This design was run with a modified .lib file in place of the original IHP SG13G2 PDK's. Gate delays, capacitances and power were changed (see the excerpt below), so these are not the results of the original IHP SG13G2. The PDK's .lef, .gds and wire RC files are unchanged.

--- src/rtl/bin2seg_seq.sv ---
// Sequential binary-to-BCD (double dabble, one bit per clock) with registered
// active-low seven-segment outputs. Define BIN2SEG_LZB_EN for leading-zero blanking.
module bin2seg_seq #(
  parameter int IN_WIDTH = 8,
  parameter int DIGITS   = 3
) (
  input  logic                  clk,
  input  logic                  rst_n,
  input  logic                  start,
  input  logic [IN_WIDTH-1:0]   value,
  output logic                  busy,
  output logic                  done,
  output logic                  overflow,
  output logic [4*DIGITS-1:0]   bcd,
  output logic [7*DIGITS-1:0]   segs,
  output logic [1:0]            dbg_state_o
);

  // Handshake: start is sampled only while idle (busy=0); busy rises the cycle
  // after an accepted start and drops together with the single-cycle done pulse.
  typedef enum logic [1:0] {IDLE = 2'd0, SHIFT = 2'd1, LOAD = 2'd2} state_t;

  function automatic logic [63:0] pow10(input int n);
    logic [63:0] r;
    r = 64'd1;
    for (int i = 0; i < n; i++) r = r * 64'd10;
    return r;
  endfunction

  localparam logic [63:0] LIMIT        = pow10(DIGITS);
  localparam logic [64:0] SPAN         = 65'd1 << IN_WIDTH;
  localparam bit          OVF_POSSIBLE = (SPAN > {1'b0, LIMIT});
  localparam int          CW           = $clog2(IN_WIDTH + 1);
  localparam logic [CW-1:0] CNT_INIT   = CW'(IN_WIDTH);

  function automatic logic [6:0] seg7(input logic [3:0] n);
    case (n)
      4'd0:    return 7'b1000000;
      4'd1:    return 7'b1111001;
      4'd2:    return 7'b0100100;
      4'd3:    return 7'b0110000;
      4'd4:    return 7'b0011001;
      4'd5:    return 7'b0010010;
      4'd6:    return 7'b0000010;
      4'd7:    return 7'b1111000;
      4'd8:    return 7'b0000000;
      4'd9:    return 7'b0010000;
      default: return 7'b1111111;
    endcase
  endfunction

  state_t                state_q;
  logic [IN_WIDTH-1:0]   op_q;
  logic [4*DIGITS-1:0]   scratch_q;
  logic [CW-1:0]         cnt_q;
  logic                  ovf_pend_q;
  logic [4*DIGITS-1:0]   adj_d;
  logic [4*DIGITS-1:0]   shift_d;
  logic [7*DIGITS-1:0]   segs_d;
  logic                  ovf_now;

  // Values that do not fit in DIGITS digits are flagged at capture time.
  assign ovf_now = OVF_POSSIBLE &&
                   ({{(64-IN_WIDTH){1'b0}}, value} >= LIMIT);

  always_comb begin
    adj_d = scratch_q;
    for (int i = 0; i < DIGITS; i++) begin
      if (scratch_q[4*i +: 4] >= 4'd5) adj_d[4*i +: 4] = scratch_q[4*i +: 4] + 4'd3;
    end
    shift_d = {adj_d[4*DIGITS-2:0], op_q[IN_WIDTH-1]};
  end

`ifdef BIN2SEG_LZB_EN
  logic lead;
  always_comb begin
    segs_d = '0;
    lead   = 1'b1;
    for (int i = DIGITS - 1; i >= 0; i--) begin
      segs_d[7*i +: 7] = seg7(scratch_q[4*i +: 4]);
      // Digit 0 is never blanked so a zero value still shows "0".
      if (lead && (scratch_q[4*i +: 4] == 4'd0) && (i != 0))
        segs_d[7*i +: 7] = 7'b1111111;
      else
        lead = 1'b0;
    end
  end
`else
  always_comb begin
    segs_d = '0;
    for (int i = 0; i < DIGITS; i++) segs_d[7*i +: 7] = seg7(scratch_q[4*i +: 4]);
  end
`endif

  always_ff @(posedge clk or negedge rst_n) begin
    if (!rst_n) begin
      state_q    <= IDLE;
      op_q       <= '0;
      scratch_q  <= '0;
      cnt_q      <= '0;
      ovf_pend_q <= 1'b0;
      busy       <= 1'b0;
      done       <= 1'b0;
      overflow   <= 1'b0;
      bcd        <= '0;
      segs       <= '1;
    end else begin
      case (state_q)
        IDLE: begin
          done <= 1'b0;
          if (start) begin
            op_q       <= value;
            scratch_q  <= '0;
            cnt_q      <= CNT_INIT;
            ovf_pend_q <= ovf_now;
            busy       <= 1'b1;
            state_q    <= SHIFT;
          end
        end
        SHIFT: begin
          scratch_q <= shift_d;
          op_q      <= op_q << 1;
          cnt_q     <= cnt_q - CW'(1);
          if (cnt_q == CW'(1)) state_q <= LOAD;
        end
        LOAD: begin
          overflow <= ovf_pend_q;
          if (ovf_pend_q) begin
            bcd  <= '1;
            segs <= {DIGITS{7'b0111111}};
          end else begin
            bcd  <= scratch_q;
            segs <= segs_d;
          end
          done    <= 1'b1;
          busy    <= 1'b0;
          state_q <= IDLE;
        end
        default: state_q <= IDLE;
      endcase
    end
  end

  assign dbg_state_o = state_q;

endmodule

--- config.mk ---
export PLATFORM = ihp-sg13g2
export DESIGN_NAME = bin2seg_seq
export DESIGN_NICKNAME = d
export VERILOG_FILES = /design/src/rtl/bin2seg_seq.sv
export SDC_FILE = /design/constraint.sdc
export NUM_CORES = 1
export LEC_CHECK = 0
export BUFFER_PORTS_ARGS = -buffer_cell sg13g2_buf_2
export CORE_ASPECT_RATIO = 1.75
export CORE_MARGIN = 20
export CORE_UTILIZATION = 50
export DETAILED_ROUTE_END_ITERATION = 8
export LIB_FILES = /design/modified/sg13g2_stdcell_typ_1p20V_25C.lib
export PLACE_DENSITY = 0.81
export SYNTH_ARGS = -nofsm -noshare
export SYNTH_HDL_FRONTEND = slang
export SYNTH_SLANG_ARGS = --single-unit
--- constraint.sdc ---
create_clock -name clk -period 1.8 [get_ports clk]
set_clock_uncertainty 0.1 [all_clocks]
set_input_delay 0.27 -clock clk [delete_from_list [all_inputs] [get_ports clk]]
set_output_delay 0.27 -clock clk [all_outputs]
set_load 0.01 [all_outputs]
--- ihp-sg13g2_excerpts/config.mk ---
# From ihp-sg13g2/config.mk (excerpt)
# The design's config.mk overrides what is set with ?=.
export DONT_USE_CELLS += \
sg13g2_lgcp_1 \
sg13g2_sighold \
sg13g2_slgcp_1 \
sg13g2_dfrbp_2
export CORE_MARGIN ?= 17.5
export PLACE_DENSITY ?= 0.65
export MIN_ROUTING_LAYER    ?= Metal2
export MAX_ROUTING_LAYER    ?= Metal5
--- ihp-sg13g2_excerpts/tech.lef ---
# From ihp-sg13g2/lef/sg13g2_tech.lef (excerpt)
LAYER Metal2
  TYPE ROUTING ;
  DIRECTION VERTICAL ;
  PITCH 0.48 ;
  WIDTH 0.20 ;
END Metal2
LAYER Metal3
  TYPE ROUTING ;
  DIRECTION HORIZONTAL ;
  PITCH 0.42 ;
  WIDTH 0.20 ;
END Metal3
LAYER Metal4
  TYPE ROUTING ;
  DIRECTION VERTICAL ;
  PITCH 0.48 ;
  WIDTH 0.20 ;
END Metal4
LAYER Metal5
  TYPE ROUTING ;
  DIRECTION HORIZONTAL ;
  PITCH 0.42 ;
  WIDTH 0.20 ;
END Metal5
# From ihp-sg13g2/lef/sg13g2_stdcell.lef (excerpt)
SITE CoreSite
  CLASS CORE ;
  SIZE 0.48 BY 3.78 ;
END CoreSite
--- ihp-sg13g2_excerpts/setRC.tcl ---
# From ihp-sg13g2/setRC.tcl (excerpt)
# kohm/um and pF/um, for estimates until the routed wires are extracted.
set_layer_rc -layer Metal2 -resistance 2.53519E-03 -capacitance 1.69121E-04
set_layer_rc -layer Metal3 -resistance 1.54329E-03 -capacitance 1.82832E-04
set_layer_rc -layer Metal4 -resistance 6.31424E-04 -capacitance 1.66454E-04
set_layer_rc -layer Metal5 -resistance 6.84051E-04 -capacitance 8.57431E-05
set_wire_rc -signal -resistance 2.07259E-03 -capacitance 1.73072E-04
set_wire_rc -clock -resistance 2.48603E-03 -capacitance 1.44812E-04
--- ihp-sg13g2_excerpts/modified/cells.lib ---
/* Modified .lib (not the original IHP SG13G2 values) */
/* An excerpt, not the whole library; the values are the modified ones that the flow read. It holds,
   for a selection of cell families, the type with the most instances after synthesis of the first
   run. Some cells of the worst setup path after layout of the first run are included. Delay tables
   are given for some arcs of that path, cut to the rows and columns near its slews and loads.
   Further tables are examples, with their first few index points only. Other cells, attributes and
   tables are omitted. */
/* /design/modified/sg13g2_stdcell_typ_1p20V_25C.lib (modified) */
library (sg13g2_stdcell_typ_1p20V_25C) {
  delay_model : table_lookup;
  capacitive_load_unit (1,pf);
  leakage_power_unit : "1pW";
  time_unit : "1ns";
  voltage_unit : "1V";
  nom_voltage : 1.2;
  power_lut_template (POWER_7x7ds1) {
    variable_1 : input_transition_time;
    variable_2 : total_output_net_capacitance;
  }
  lu_table_template (TIMING_DELAY_7x7ds1) {
    variable_1 : input_net_transition;
    variable_2 : total_output_net_capacitance;
  }
  power_lut_template (passive_POWER_7x1ds1) {
    variable_1 : input_transition_time;
  }
  cell (sg13g2_a21oi_1) {
    area : 9.072;
    cell_leakage_power : 100.74;
    pin (Y) {
      direction : "output";
      function : "!((A1*A2)+B1)";
      max_capacitance : 0.3;
      timing () {
        related_pin : "A1";
        timing_sense : negative_unate;
        timing_type : combinational;
        cell_rise (TIMING_DELAY_7x7ds1) {
          index_1 ("0.0186, 0.0966, 0.174");
          index_2 ("0.001, 0.0234");
          values ( \
            "0.0281461, 0.107222", \
            "0.0435887, 0.126697", \
            "0.052042, 0.143071" \
          );
        }
      }
    }
    pin (A1) {
      direction : "input";
      capacitance : 0.00259197;
      rise_capacitance : 0.00256789;
      fall_capacitance : 0.00261605;
    }
    pin (A2) {
      direction : "input";
      capacitance : 0.00262256;
      rise_capacitance : 0.00266241;
      fall_capacitance : 0.00258272;
    }
    pin (B1) {
      direction : "input";
      capacitance : 0.00247533;
      rise_capacitance : 0.00253597;
      fall_capacitance : 0.0024147;
    }
  }
  cell (sg13g2_and2_1) {
    area : 9.072;
    cell_leakage_power : 178.893;
    pin (X) {
      direction : "output";
      function : "(A*B)";
      max_capacitance : 0.3;
      timing () {
        related_pin : "A";
        timing_sense : positive_unate;
        timing_type : combinational;
        cell_rise (TIMING_DELAY_7x7ds1) {
          index_1 ("0.0186, 0.0966");
          index_2 ("0.001, 0.0234");
          values ( \
            "0.0497231, 0.101311", \
            "0.0738654, 0.126184" \
          );
        }
      }
    }
    pin (A) {
      direction : "input";
      capacitance : 0.00211032;
      rise_capacitance : 0.00211183;
      fall_capacitance : 0.00210881;
    }
    pin (B) {
      direction : "input";
      capacitance : 0.00210498;
      rise_capacitance : 0.00214928;
      fall_capacitance : 0.00206067;
    }
  }
  cell (sg13g2_buf_1) {
    area : 7.2576;
    cell_leakage_power : 151.134;
    pin (X) {
      direction : "output";
      function : "A";
      max_capacitance : 0.3;
      timing () {
        related_pin : "A";
        timing_sense : positive_unate;
        timing_type : combinational;
        cell_rise (TIMING_DELAY_7x7ds1) {
          index_1 ("0.0966, 0.174, 0.3294");
          index_2 ("0.001, 0.0234, 0.039");
          values ( \
            "0.0630605, 0.113413, 0.146585", \
            "0.0788789, 0.129792, 0.162901", \
            "0.10101, 0.154055, 0.187101" \
          );
        }
        cell_fall (TIMING_DELAY_7x7ds1) {
          index_1 ("0.0186, 0.0966");
          index_2 ("0.001, 0.0234, 0.039");
          values ( \
            "0.0400507, 0.0819972, 0.108508", \
            "0.0649658, 0.108023, 0.134585" \
          );
        }
      }
    }
    pin (A) {
      direction : "input";
      capacitance : 0.00199178;
      rise_capacitance : 0.0020176;
      fall_capacitance : 0.00196596;
    }
  }
  cell (sg13g2_dfrbpq_1) {
    area : 48.9888;
    cell_leakage_power : 444.149;
    pin (Q) {
      direction : "output";
      function : "IQ";
      max_capacitance : 0.3;
      timing () {
        related_pin : "CLK";
        timing_sense : non_unate;
        timing_type : rising_edge;
        cell_fall (TIMING_DELAY_7x7ds1) {
          index_1 ("0.0186, 0.0966");
          index_2 ("0.001, 0.0234, 0.039");
          values ( \
            "0.0802282, 0.108741, 0.12674", \
            "0.0997849, 0.128364, 0.146434" \
          );
        }
      }
    }
    pin (CLK) {
      direction : "input";
      capacitance : 0.0026312;
      rise_capacitance : 0.00282088;
      fall_capacitance : 0.00240989;
      internal_power () {
        rise_power (passive_POWER_7x1ds1) {
          index_1 ("0.0186, 0.0966");
          values ( \
            "0.00927931, 0.00895482" \
          );
        }
      }
    }
    pin (D) {
      direction : "input";
      capacitance : 0.00134864;
      rise_capacitance : 0.00133905;
      fall_capacitance : 0.00135823;
    }
    pin (RESET_B) {
      direction : "input";
      capacitance : 0.00483233;
      rise_capacitance : 0.00484176;
      fall_capacitance : 0.00482446;
    }
    ff (IQ,IQN) {
      clear : "RESET_B'";
      clocked_on : "CLK";
      next_state : "D";
    }
  }
  cell (sg13g2_inv_1) {
    area : 5.4432;
    cell_leakage_power : 52.2927;
    pin (Y) {
      direction : "output";
      function : "!(A)";
      max_capacitance : 0.3;
      timing () {
        related_pin : "A";
        timing_sense : negative_unate;
        timing_type : combinational;
        cell_rise (TIMING_DELAY_7x7ds1) {
          index_1 ("0.0186, 0.0966");
          index_2 ("0.001, 0.0234, 0.039");
          values ( \
            "0.0168631, 0.0696155, 0.105072", \
            "0.0326634, 0.104451, 0.14132" \
          );
        }
      }
    }
    pin (A) {
      direction : "input";
      capacitance : 0.0025807;
      rise_capacitance : 0.00262728;
      fall_capacitance : 0.00253414;
    }
  }
  cell (sg13g2_mux2_1) {
    area : 18.144;
    cell_leakage_power : 266.046;
    pin (X) {
      direction : "output";
      function : "(!S*A0)+(S*A1)";
      max_capacitance : 0.3;
      timing () {
        related_pin : "A0";
        timing_sense : positive_unate;
        timing_type : combinational;
        cell_rise (TIMING_DELAY_7x7ds1) {
          index_1 ("0.0186, 0.0966");
          index_2 ("0.001, 0.0234");
          values ( \
            "0.049768, 0.0942547", \
            "0.0721395, 0.116836" \
          );
        }
      }
    }
    pin (A0) {
      direction : "input";
      capacitance : 0.00319763;
      rise_capacitance : 0.00324646;
      fall_capacitance : 0.00314879;
    }
    pin (A1) {
      direction : "input";
      capacitance : 0.0033173;
      rise_capacitance : 0.00336594;
      fall_capacitance : 0.00326867;
    }
    pin (S) {
      direction : "input";
      capacitance : 0.00580786;
      rise_capacitance : 0.00586108;
      fall_capacitance : 0.00575463;
    }
  }
  cell (sg13g2_nand2_1) {
    area : 7.2576;
    cell_leakage_power : 103.994;
    pin (Y) {
      direction : "output";
      function : "!(A*B)";
      max_capacitance : 0.3;
      timing () {
        related_pin : "A";
        timing_sense : negative_unate;
        timing_type : combinational;
        cell_rise (TIMING_DELAY_7x7ds1) {
          index_1 ("0.0186, 0.0966");
          index_2 ("0.001, 0.0234");
          values ( \
            "0.0140852, 0.0538534", \
            "0.0270975, 0.0802981" \
          );
        }
      }
      internal_power () {
        related_pin : "B";
        rise_power (POWER_7x7ds1) {
          index_1 ("0.0186, 0.0966, 0.174");
          index_2 ("0.001, 0.0234, 0.039");
          values ( \
            "0.00189897, 0.0020426, 0.00201857", \
            "0.00175046, 0.00191008, 0.00191514", \
            "0.00186371, 0.00185004, 0.00188617" \
          );
        }
      }
    }
    pin (A) {
      direction : "input";
      capacitance : 0.00271277;
      rise_capacitance : 0.00275198;
      fall_capacitance : 0.00267357;
    }
    pin (B) {
      direction : "input";
      capacitance : 0.00279943;
      rise_capacitance : 0.00291027;
      fall_capacitance : 0.00268859;
    }
  }
  cell (sg13g2_nor2_1) {
    area : 7.2576;
    cell_leakage_power : 69.6557;
    pin (Y) {
      direction : "output";
      function : "!(A+B)";
      max_capacitance : 0.3;
      timing () {
        related_pin : "A";
        timing_sense : negative_unate;
        timing_type : combinational;
        cell_rise (TIMING_DELAY_7x7ds1) {
          index_1 ("0.0186, 0.0966, 0.174");
          index_2 ("0.001, 0.0234");
          values ( \
            "0.0335583, 0.138334", \
            "0.0524885, 0.163232", \
            "0.0627744, 0.184957" \
          );
        }
      }
    }
    pin (A) {
      direction : "input";
      capacitance : 0.00364882;
      rise_capacitance : 0.00361462;
      fall_capacitance : 0.00368302;
    }
    pin (B) {
      direction : "input";
      capacitance : 0.00350287;
      rise_capacitance : 0.00359132;
      fall_capacitance : 0.00341441;
    }
  }
  cell (sg13g2_o21ai_1) {
    area : 9.072;
    cell_leakage_power : 150.702;
    pin (Y) {
      direction : "output";
      function : "!((A1+A2)*B1)";
      max_capacitance : 0.3;
      timing () {
        related_pin : "A1";
        timing_sense : negative_unate;
        timing_type : combinational;
        cell_rise (TIMING_DELAY_7x7ds1) {
          index_1 ("0.0186, 0.0966, 0.174");
          index_2 ("0.001, 0.0234, 0.039");
          values ( \
            "0.0634994, 0.212446, 0.314435", \
            "0.0905809, 0.24323, 0.345488", \
            "0.10819, 0.269577, 0.372209" \
          );
        }
        cell_fall (TIMING_DELAY_7x7ds1) {
          index_1 ("0.0966, 0.174");
          index_2 ("0.001, 0.0234");
          values ( \
            "0.0695516, 0.167727", \
            "0.0853917, 0.195983" \
          );
        }
      }
      internal_power () {
        related_pin : "B1";
        rise_power (POWER_7x7ds1) {
          index_1 ("0.0186, 0.0966, 0.174");
          index_2 ("0.001, 0.0234, 0.039");
          values ( \
            "0.00167436, 0.0021821, 0.00217457", \
            "0.00152273, 0.00194875, 0.00198728", \
            "0.00166932, 0.00180573, 0.00194054" \
          );
        }
      }
    }
    pin (A1) {
      direction : "input";
      capacitance : 0.0034727;
      rise_capacitance : 0.00356811;
      fall_capacitance : 0.00337729;
    }
    pin (A2) {
      direction : "input";
      capacitance : 0.00344082;
      rise_capacitance : 0.00363337;
      fall_capacitance : 0.00324827;
    }
    pin (B1) {
      direction : "input";
      capacitance : 0.00330592;
      rise_capacitance : 0.00339861;
      fall_capacitance : 0.00321323;
    }
  }
  cell (sg13g2_or2_1) {
    area : 9.072;
    cell_leakage_power : 102.257;
    pin (X) {
      direction : "output";
      function : "(A+B)";
      max_capacitance : 0.3;
      timing () {
        related_pin : "A";
        timing_sense : positive_unate;
        timing_type : combinational;
        cell_rise (TIMING_DELAY_7x7ds1) {
          index_1 ("0.0186, 0.0966, 0.174");
          index_2 ("0.001, 0.0234");
          values ( \
            "0.03382, 0.0734046", \
            "0.0561182, 0.0960168", \
            "0.0704982, 0.110918" \
          );
        }
      }
    }
    pin (A) {
      direction : "input";
      capacitance : 0.00207375;
      rise_capacitance : 0.00206581;
      fall_capacitance : 0.00208168;
    }
    pin (B) {
      direction : "input";
      capacitance : 0.00192958;
      rise_capacitance : 0.00197313;
      fall_capacitance : 0.00188603;
    }
  }
  cell (sg13g2_tielo) {
    area : 7.2576;
    cell_leakage_power : 57.848;
    pin (L_LO) {
      direction : "output";
      function : "0";
    }
  }
  cell (sg13g2_xnor2_1) {
    area : 14.5152;
    cell_leakage_power : 216.191;
    pin (Y) {
      direction : "output";
      function : "!(A^B)";
      max_capacitance : 0.3;
      timing () {
        related_pin : "A";
        timing_sense : non_unate;
        timing_type : combinational;
        cell_rise (TIMING_DELAY_7x7ds1) {
          index_1 ("0.0186, 0.0966");
          index_2 ("0.001, 0.0234, 0.039");
          values ( \
            "0.0511323, 0.17523, 0.259766", \
            "0.0770215, 0.205468, 0.290346" \
          );
        }
      }
    }
    pin (A) {
      direction : "input";
      capacitance : 0.00483474;
      rise_capacitance : 0.00486328;
      fall_capacitance : 0.0048062;
    }
    pin (B) {
      direction : "input";
      capacitance : 0.00437595;
      rise_capacitance : 0.00439426;
      fall_capacitance : 0.00435763;
    }
  }
}
# results with the modified .lib
Cells and area after synthesis of the first run, for the excerpt's cell types
instances and area
  library cell      count  total area (µm²)
  o21ai_1           69     626.0
  dfrbpq_1          61     2988.3
  nand2_1           42     304.8
  inv_1             41     223.2
  a21oi_1           29     263.1
  buf_1             19     137.9
  nor2_1            11     79.8
  and2_1            9      81.6
  mux2_1            6      108.9
  or2_1             5      45.4
  xnor2_1           3      43.5
  tielo             1      7.3
  other types (10)  64     634.5
  total             360    5544.3

Worst setup path after layout of the first run, arc by arc
Extracted parasitics: loads include the wires, and delays are computed at the effective capacitance, not at the whole load.

start of the path
  kind = reg-to-reg
  clock arrival at the launching flip-flop = 0.2252 ns

arcs
  library cell  timing arc  edges         wire delay to the input (ns)  input transition (ns)  load capacitance (pF)  cell delay (ns)  output arrival (ns)
  dfrbpq_1      CLK -> Q    rise -> fall  0.0000                        0.0204                 0.0144                 0.0976           0.3228
  buf_1         A -> X      fall -> fall  0.0003                        0.0273                 0.0292                 0.0945           0.4176
  o21ai_1       A1 -> Y     fall -> rise  0.0003                        0.0730                 0.0190                 0.2040           0.6219
  buf_1         A -> X      rise -> rise  0.0002                        0.2045                 0.0309                 0.1503           0.7723
  buf_1         A -> X      rise -> rise  0.0003                        0.1006                 0.0325                 0.1334           0.9060
  o21ai_1       A1 -> Y     rise -> fall  0.0005                        0.1052                 0.0075                 0.1001           1.0066
  nand2_1       A -> Y      fall -> rise  0.0001                        0.0649                 0.0060                 0.0324           1.0392

end of the path
  arrival time = 1.0392 ns
  data required time = 1.8694 ns
  path slack = 0.8302 ns

# results with the modified .lib
==> results of run 1 <==
[metal layers]
layer	track usage, %	up-vias	part of all wire (%)
Metal1	-	1396	-
Metal2	19.0	1183	57
Metal3	8.57	109	38
Metal4	0.114	0	5.0
Metal5	0	-	0
[where the power goes]
part,switching (µW),internal [µW]
Combinational,831,672
Clock,343,820
Sequential,203,2120
[worst reg2reg max path, stage delays in order (launching register included)]
cell and delay (ps):
dfrbpq_1 100, buf_1 90, o21ai_1 200, buf_1 150
buf_1 130, o21ai_1 100, nand2_1 30
[metrics by stage]
stage / total power [µW] / instance area [µm²] / std cells
after floorplan: 3330 / 5540 / 360
final: 5000 / 6460 / 442
after detailed placement: 3860 / 6050 / 422
after global routing: 5310 / 6460 / 442
after global placement: 3790 / 6050 / 422
after CTS: 5040 / 6460 / 442
[sequential cells by signal (all words and copies together) (netlist names)]
register     count
scratch_q       12
op_q             8
dbg_state_o      2
bcd             12
cnt_q            4
done             1
segs            21
busy             1
[path summary, 6_finish.rpt]
| path | endpoint | depth (start not counted) |
|---|---|---|
| max | scratch_q[3]$_DFFE_PN0P_ | 6 |
| min | bcd[6]$_DFFE_PN0P_ | 2 |
| max reg2reg | scratch_q[3]$_DFFE_PN0P_ | 6 |
| min reg2reg | bcd[6]$_DFFE_PN0P_ | 2 |
| max in group asynchronous | segs[12]$_DFFE_PN1P_ | 4 |
| min in group asynchronous | scratch_q[4]$_DFFE_PN0P_ | 1 |
[cell type report]
class	count	area (µm²)	share of cell area (%)
tie cells	1	7.26	0.112
flip-flops and latches	61	2990	46.3
clock inverters	3	16.3	0.253
inverters	41	223	3.46
clock buffers	17	392	6.07
multi-input cells	227	2070	32.1
repair buffers	92	755	11.7
[placed cells by master, fill, tap and decap left out]
cell       n
nand2b_1  11
nor2_2     1
buf_1     44
nor2_1    11
a21oi_1   29
nor2b_1    6
buf_4      1
xnor2_1    3
mux2_1     6
a22oi_1   14
buf_8     16
nor4_1     1
nand2_1   42
inv_1     44
or2_1      5
dfrbpq_1  61
nor3_1     8
buf_2     48
nand3_1    9
and2_1     9
o21ai_1   69
a21o_1     3
tielo      1
[cells by family after synthesis]
group                     Yosys count  share of synthesized area (%)
muxes                               6                           1.96
other                               1                          0.131
buffers and inverters              71                           8.57
DFF                                61                           53.9
AOI/OAI and AO/OA                 115                           19.5
xor gates and xnor gates            3                          0.785
and+or+nand+nor                   103                           15.2
==> reports/qor.yml, run 1 <==
status: "finished with violations"
violations: "max-fanout violations"
numCtsBuffers: 17
clockRootBuffer: "buf_4"
slew_headroom_pct: 89.1
worst_pin_slew_ps: 274
vias: 2688
synth.most_common_cell: "o21ai_1"
nets: 452
rows: 36
area_delta_synth_final_pct: 16.4
crit_fanout: 8
ys_ff_latch: 61
core_area_mm2: 0.0108
post-route-util_pct: 59.9
irDropWorstVdd_mv: 5.28
synth_area_leaders: "dfrbpq_1 (54%), o21ai_1 (11%), nand2_1 (5.5%)"
place_hpwl_um: 7520
post-route-min-period_ps: 970
final_antenna_net_count: 0
crit_top_cell: "buf_1"
synth.top_cell.area_share_pct: 53.9
gr-total-overflow: 0
netlist_instances: 360
crit_required_ps: 1870
dieArea_mm2: 0.0214
routabilityCongestion: 0.493
hold_ws_ps: 55.8
cts_hold_buf: 0
ctsResizeCount: 0
synth_common_cells: "o21ai_1 (69), dfrbpq_1 (61), nand2_1 (42)"
arrival_ps: 1040
route.metal4.wl_um: 476
fmax_mhz: 1030
yosysWarnings: 1
cts_tree: "done"
drt-initial-drc-count: 115
start_kind: "flop"
crit_path_cell_trace: "buf_1 -> o21ai_1 -> buf_1 -> buf_1 -> o21ai_1 -> nand2_1"
dr.pass1.iters: 4
rsz0062_at_grt: "false"
setup_viol: 0
cts_setup_buffers: 0
path_delay_family: "buffers and inverters"
wl_per_cell_um: 21.4
synth_cell_types: 22
wl_metal2_um: 5360
critical-path-max-stage-delay_ps: 200
cp_slowest_cell: "o21ai_1"
p_leak_uw: 0.311
ys_seq_area_share_pct: 53.9
grt_first_pass_wirelength_um: 15400
rrSetupSlack_ps: 830
p_per_area_mw_per_mm2: 774
worstSetupEndpointType: "flop"
synth_top_area_cell: "dfrbpq_1"
drive_gt1_share_pct: 14.9
maxCapViolations: 0
fin_crit_sh_pct: 53.9
grt_max_degree: 17
initial_core_util_pct: 51.4
r2r_start: "dbg_state_o[0]$_DFFE_PN0P_"
synthFlopType: "dfrbpq_1"
route.metal3.wl_um: 3640
clk_latency_ps: 230
synth.avg_cell_area_um2: 15.4
hold_start: "bcd[6]$_DFFE_PN0P_"
min_path_type: "flop to flop"
grt_pass1_vias: 2528
drt-total-wl_um: 9480
clock_sinks: 61
crit_type: "flop to flop"
nFillCells: 595
antenna_found_initial: 0
die_y_um: 179
crit_start: "dbg_state_o[0]$_DFFE_PN0P_"
clk_pin_slew_ps: 20
dpl_worst_slack_ps: 724
track_usage_pct: 6.56
diodes: 0
finalHoldViolCount: 0
setup_tns_ps: 0
dieWidth_um: 120
synth_nets: 371
drv_fanout: 1
cts_max_level: 4
cts_buffer_depth: 2
drv_slew: 0
critPathBufInv: 3
via_per_inst: 6.08
drc: 0
io_buffer_count: 47
layout_setup_ws_ps: 830
taps: 0
synth_area_mm2: 0.00554
io-pin-count: 49
No activity file was read; power rests on OpenSTA's default activity.
==> run 2: changes to the inputs <==
==> constraint.sdc (replaced) <==
create_clock -name clk -period 1 [get_ports clk]
set_clock_uncertainty 0.1 [all_clocks]
set_input_delay 0.15 -clock clk [delete_from_list [all_inputs] [get_ports clk]]
set_output_delay 0.15 -clock clk [all_outputs]
set_load 0.01 [all_outputs]
# results with the modified .lib
==> run 2 against run 1 <==
- the flow still finishes with violations (max-fanout violations)
- first-iteration DRC count up 45%
- sequential share of layout area decreased by 1.5 points
- largest power group unchanged
- combinational power up 86%
==> reports/qor.yml, run 2 (synthesis results as in run 1) <==
cts_hold_buf: 9
io-pin-count: 49
fmax_mhz: 1170
taps: 0
drv_slew: 0
route.metal3.wl_um: 3610
drv_fanout: 1
wl_metal2_um: 5520
dieWidth_um: 120
initial_core_util_pct: 51.4
largest_reg_flops: 21
p_leak_uw: 0.307
cts_tree: "done"
fin_crit_sh_pct: 85.7
final_common_cell: "o21ai_1"
crit_required_ps: 1060
start_kind: "input pin"
grt_first_pass_wirelength_um: 15700
clk_latency_ps: 230
setup_tns_ps: 0
ctsResizeCount: 0
p_per_area_mw_per_mm2: 1360
gr-total-overflow: 0
post-route-util_pct: 61.9
regMostFlops: "segs"
rsz0062_at_grt: "false"
cp_slowest_cell: "dlygate4sd3_1"
place_hpwl_um: 7530
wl_per_cell_um: 21.5
final_antenna_net_count: 0
critPathBufInv: 5
crit_fanout: 8
worstSetupEndpointType: "flop"
p_clk_share_pct: 23.0
cts_max_level: 4
drt-total-wl_um: 9860
via_per_inst: 5.93
antenna_found_initial: 0
clock_sinks: 61
min_path_type: "input pin to async pin"
path_delay_family: "buffers and inverters"
slew_headroom_pct: 92.8
crit_path_cell_trace: "dlygate4sd3_1 -> buf_2 -> o21ai_1 -> buf_2 -> buf_2 -> buf_1 -> nand2_1 -> o21ai_1"
cts_setup_buffers: 0
combPwrFrac_pct: 30.6
maxCapViolations: 0
area_delta_synth_final_pct: 20.3
nets: 468
drt-initial-drc-count: 167
crit_type: "input pin to flop"
grt_pass1_vias: 2576
violations: "max-fanout violations"
cts_buffer_depth: 2
diodes: 0
nFillCells: 563
grt_max_degree: 17
post-route-min-period_ps: 857
final_cell_mix: "o21ai_1 (69), dfrbpq_1 (61), buf_2 (54)"
worst_pin_slew_ps: 182
clockRootBuffer: "buf_4"
internal_power_uw: 6580
numCtsBuffers: 17
route.metal4.wl_um: 695
core_area_mm2: 0.0108
io_buffer_count: 47
dieArea_mm2: 0.0214
routabilityCongestion: 0.492
arrival_ps: 910
p_total_uw: 9100
rows: 36
critical-path-max-stage-delay_ps: 270
crit_top_cell: "buf_2"
reg_top3: "segs x21, bcd x12, scratch_q x12"
track_usage_pct: 6.76
p_switching_uw: 2520
switching_share_pct: 27.7
drc: 0
finalHoldViolCount: 0
drive_gt1_share_pct: 15.9
irDropWorstVdd_mv: 16.5
seqPwrFrac_pct: 46.4
dr.pass1.iters: 4
vias: 2716
clk_pin_slew_ps: 20
die_y_um: 179
setup_viol: 0
status: "finished with violations"
-- run 2: path summary, 6_finish.rpt --
check                                            from                       end  slack, ps  cells after the start
setup / recovery                                start       op_q[1]$_DFFE_PN0P_        140                      8
hold / removal                                  rst_n      segs[17]$_DFFE_PN1P_         60                      2
setup reg to reg           dbg_state_o[0]$_DFFE_PN0P_  scratch_q[3]$_DFFE_PN0P_        200                      6
hold reg to reg                      busy$_DFFE_PN0P_          busy$_DFFE_PN0P_         60                      2
max in group asynchronous                       rst_n  scratch_q[9]$_DFFE_PN0P_        610                      3
min in group clk                     busy$_DFFE_PN0P_          busy$_DFFE_PN0P_         60                      2
-- run 2: final cells by class --
| type | count | area (µm²) | area share (%) |
|---|---|---|---|
| tie | 1 | 7.26 | 0.109 |
| inverter | 41 | 223 | 3.35 |
| timing repair buffer | 108 | 971 | 14.5 |
| multi-input combinational | 227 | 2070 | 31.1 |
| sequential | 61 | 2990 | 44.8 |
| clock inverter | 3 | 16.3 | 0.245 |
| clock buffer | 17 | 392 | 5.87 |
-- run 2: through the flow --
stage,cells,setup WS [ps],hold WS (ps),cell area (µm²)
6_report,458,143,56.0,6670
2_1_floorplan,360,340,47.2,5540
3_5_place_dp,429,210,53.2,6120
3_3_place_gp,429,245,47.2,6120
5_1_grt,458,106,45.9,6670
4_1_cts,458,173,58.2,6670
-- run 2: routing by layer --
| layer | up-vias | share of wire (%) | GRT usage [%] |
|---|---|---|---|
| Metal1 | 1432 | - | - |
| Metal2 | 1175 | 56 | 19.5 |
| Metal3 | 106 | 37 | 8.84 |
| Metal4 | 3 | 7.1 | 0.204 |
| Metal5 | - | 0.28 | 0 |
-- run 2: power by group through the flow --
stage,logic [µW],clock network [µW],registers [µW]
floorplan,1880,0,4110
global placement,2660,0,4210
detailed placement,2760,0,4240
CTS,2800,2130,4230
global route,3130,2240,4300
finish,2790,2090,4220
==> run 3: changes to the inputs <==
==> constraint.sdc (replaced) <==
create_clock -name clk -period 0.8 [get_ports clk]
set_clock_uncertainty 0.1 [all_clocks]
set_input_delay 0.12 -clock clk [delete_from_list [all_inputs] [get_ports clk]]
set_output_delay 0.12 -clock clk [all_outputs]
set_load 0.01 [all_outputs]
# results with the modified .lib
==> run 3 against run 2 <==
- largest cell class unchanged
- hold slack lost 32 ps
- the flow still finishes with violations (max-fanout violations)
- via count shrank 1.4%
- die area stayed put
- global-route usage down 0.25 points
==> reports/qor.yml, run 3 (synthesis results as in run 1) <==
routabilityCongestion: 0.489
critPathBufInv: 4
min_path_type: "input pin to async pin"
cts_tree: "done"
largest_reg_flops: 21
crit_required_ps: 870
die_y_um: 179
fin_crit_sh_pct: 98.8
io-pin-count: 49
final_antenna_net_count: 0
crit_fanout: 8
p_leak_uw: 0.301
worst_pin_slew_ps: 176
initial_core_util_pct: 51.4
gr-total-overflow: 0
wl_per_cell_um: 20.7
io_buffer_count: 47
wl_metal2_um: 5610
area_delta_synth_final_pct: 21.4
start_kind: "input pin"
drv_fanout: 1
clockRootBuffer: "buf_4"
finalHoldViolCount: 0
diodes: 0
irDropWorstVdd_mv: 15.0
taps: 0
rrSetupSlack_ps: 90
dr.pass1.iters: 4
arrival_ps: 860
critical-path-max-stage-delay_ps: 280
drv_slew: 0
final_common_cell: "o21ai_1"
post_dp_cell_area_mm2: 0.00618
hold_ws_ps: 23.6
p_per_area_mw_per_mm2: 1690
rsz0062_at_grt: "false"
worst-path-stages: 7
violations: "max-fanout violations"
place_hpwl_um: 7540
nets: 473
grt_max_degree: 17
path_delay_family: "buffers and inverters"
grt_pass1_vias: 2507
route.metal4.wl_um: 406
rr_worst_depth: 5
cp_slowest_cell: "dlygate4sd3_1"
vias: 2679
setup_tns_ps: 0
drt-initial-drc-count: 122
fmax_mhz: 1270
drt-total-wl_um: 9610
nFillCells: 578
post-route-min-period_ps: 790
track_usage_pct: 6.51
crit_path_cell_trace: "dlygate4sd3_1 -> buf_2 -> o21ai_1 -> buf_2 -> buf_1 -> o21ai_1 -> nand2_1"
crit_start: "start"
dieWidth_um: 120
design_area_mm2: 0.00673
final_cell_mix: "o21ai_1 (69), dfrbpq_1 (61), buf_2 (59)"
regMostFlops: "segs"
maxCapViolations: 0
rows: 36
numCtsBuffers: 17
grt_first_pass_wirelength_um: 15300
clk_latency_ps: 230
clock_sinks: 61
route.metal3.wl_um: 3590
worstSetupEndpoint: "scratch_q[3]$_DFFE_PN0P_"
dieArea_mm2: 0.0214
via_per_inst: 5.79
reg_top3: "segs x21, bcd x12, scratch_q x12"
drc: 0
p_total_uw: 11400
slew_headroom_pct: 93.0
clk_pin_slew_ps: 20
r2r_end: "segs[20]$_DFFE_PN1P_"
cts_setup_buffers: 0
crit_type: "input pin to flop"
setup_viol: 0
cts_buffer_depth: 2
core_area_mm2: 0.0108
worstSetupEndpointType: "flop"
cts_max_level: 4
r2r_start: "dbg_state_o[1]$_DFFE_PN0P_"
status: "finished with violations"
antenna_found_initial: 0
drive_gt1_share_pct: 17.1
## run 3: power by group
part / switching [µW] / internal, µW / total (µW)
registers: 476 / 4780 / 5260
clock network: 756 / 1840 / 2600
logic: 1870 / 1640 / 3510
total: 3100 / 8270 / 11400
## run 3: layout make-up
cell class,instances,area [µm²],area share (%)
sequential,61,2990,44.4
multi-input combinational,227,2070,30.8
timing repair buffer,113,1030,15.3
clock buffer,17,392,5.82
inverter,41,223,3.31
clock inverter,3,16.3,0.243
tie,1,7.26,0.108
## run 3: metal layers
metal	track usage, %	vias to the layer above	part of all wire, %
Metal3	8.43	64	37
Metal5	0	-	0
Metal4	0	0	4.2
Metal1	-	1446	-
Metal2	19.0	1169	58
## run 3: metrics by stage
step	worst slack, ps	util, %	instances
final	9.59	62.5	463
after global routing	2.75	62.5	463
after CTS	36.6	62.5	463
after detailed placement	79.2	57.3	434
after global placement	83.8	57.3	434
after floorplan	140	-	360
## run 3: what timing repair did
action,4_1_cts,5_1_grt
hold buffers,9,0
endpoints found under the hold margin,9,0
resized for setup,0,0
## run 3: worst min-delay path by stage
stage / cells after the start / start / to
CTS: 2 / rst_n / bcd[5]$_DFFE_PN0P_
floorplan: 2 / op_q[7]$_DFFE_PN0P_ / scratch_q[0]$_DFFE_PN0P_
global route: 2 / rst_n / op_q[6]$_DFFE_PN0P_
detailed placement: 2 / segs[5]$_DFFE_PN1P_ / segs[5]$_DFFE_PN1P_
global placement: 2 / busy$_DFFE_PN0P_ / busy$_DFFE_PN0P_
finish: 2 / rst_n / bcd[5]$_DFFE_PN0P_
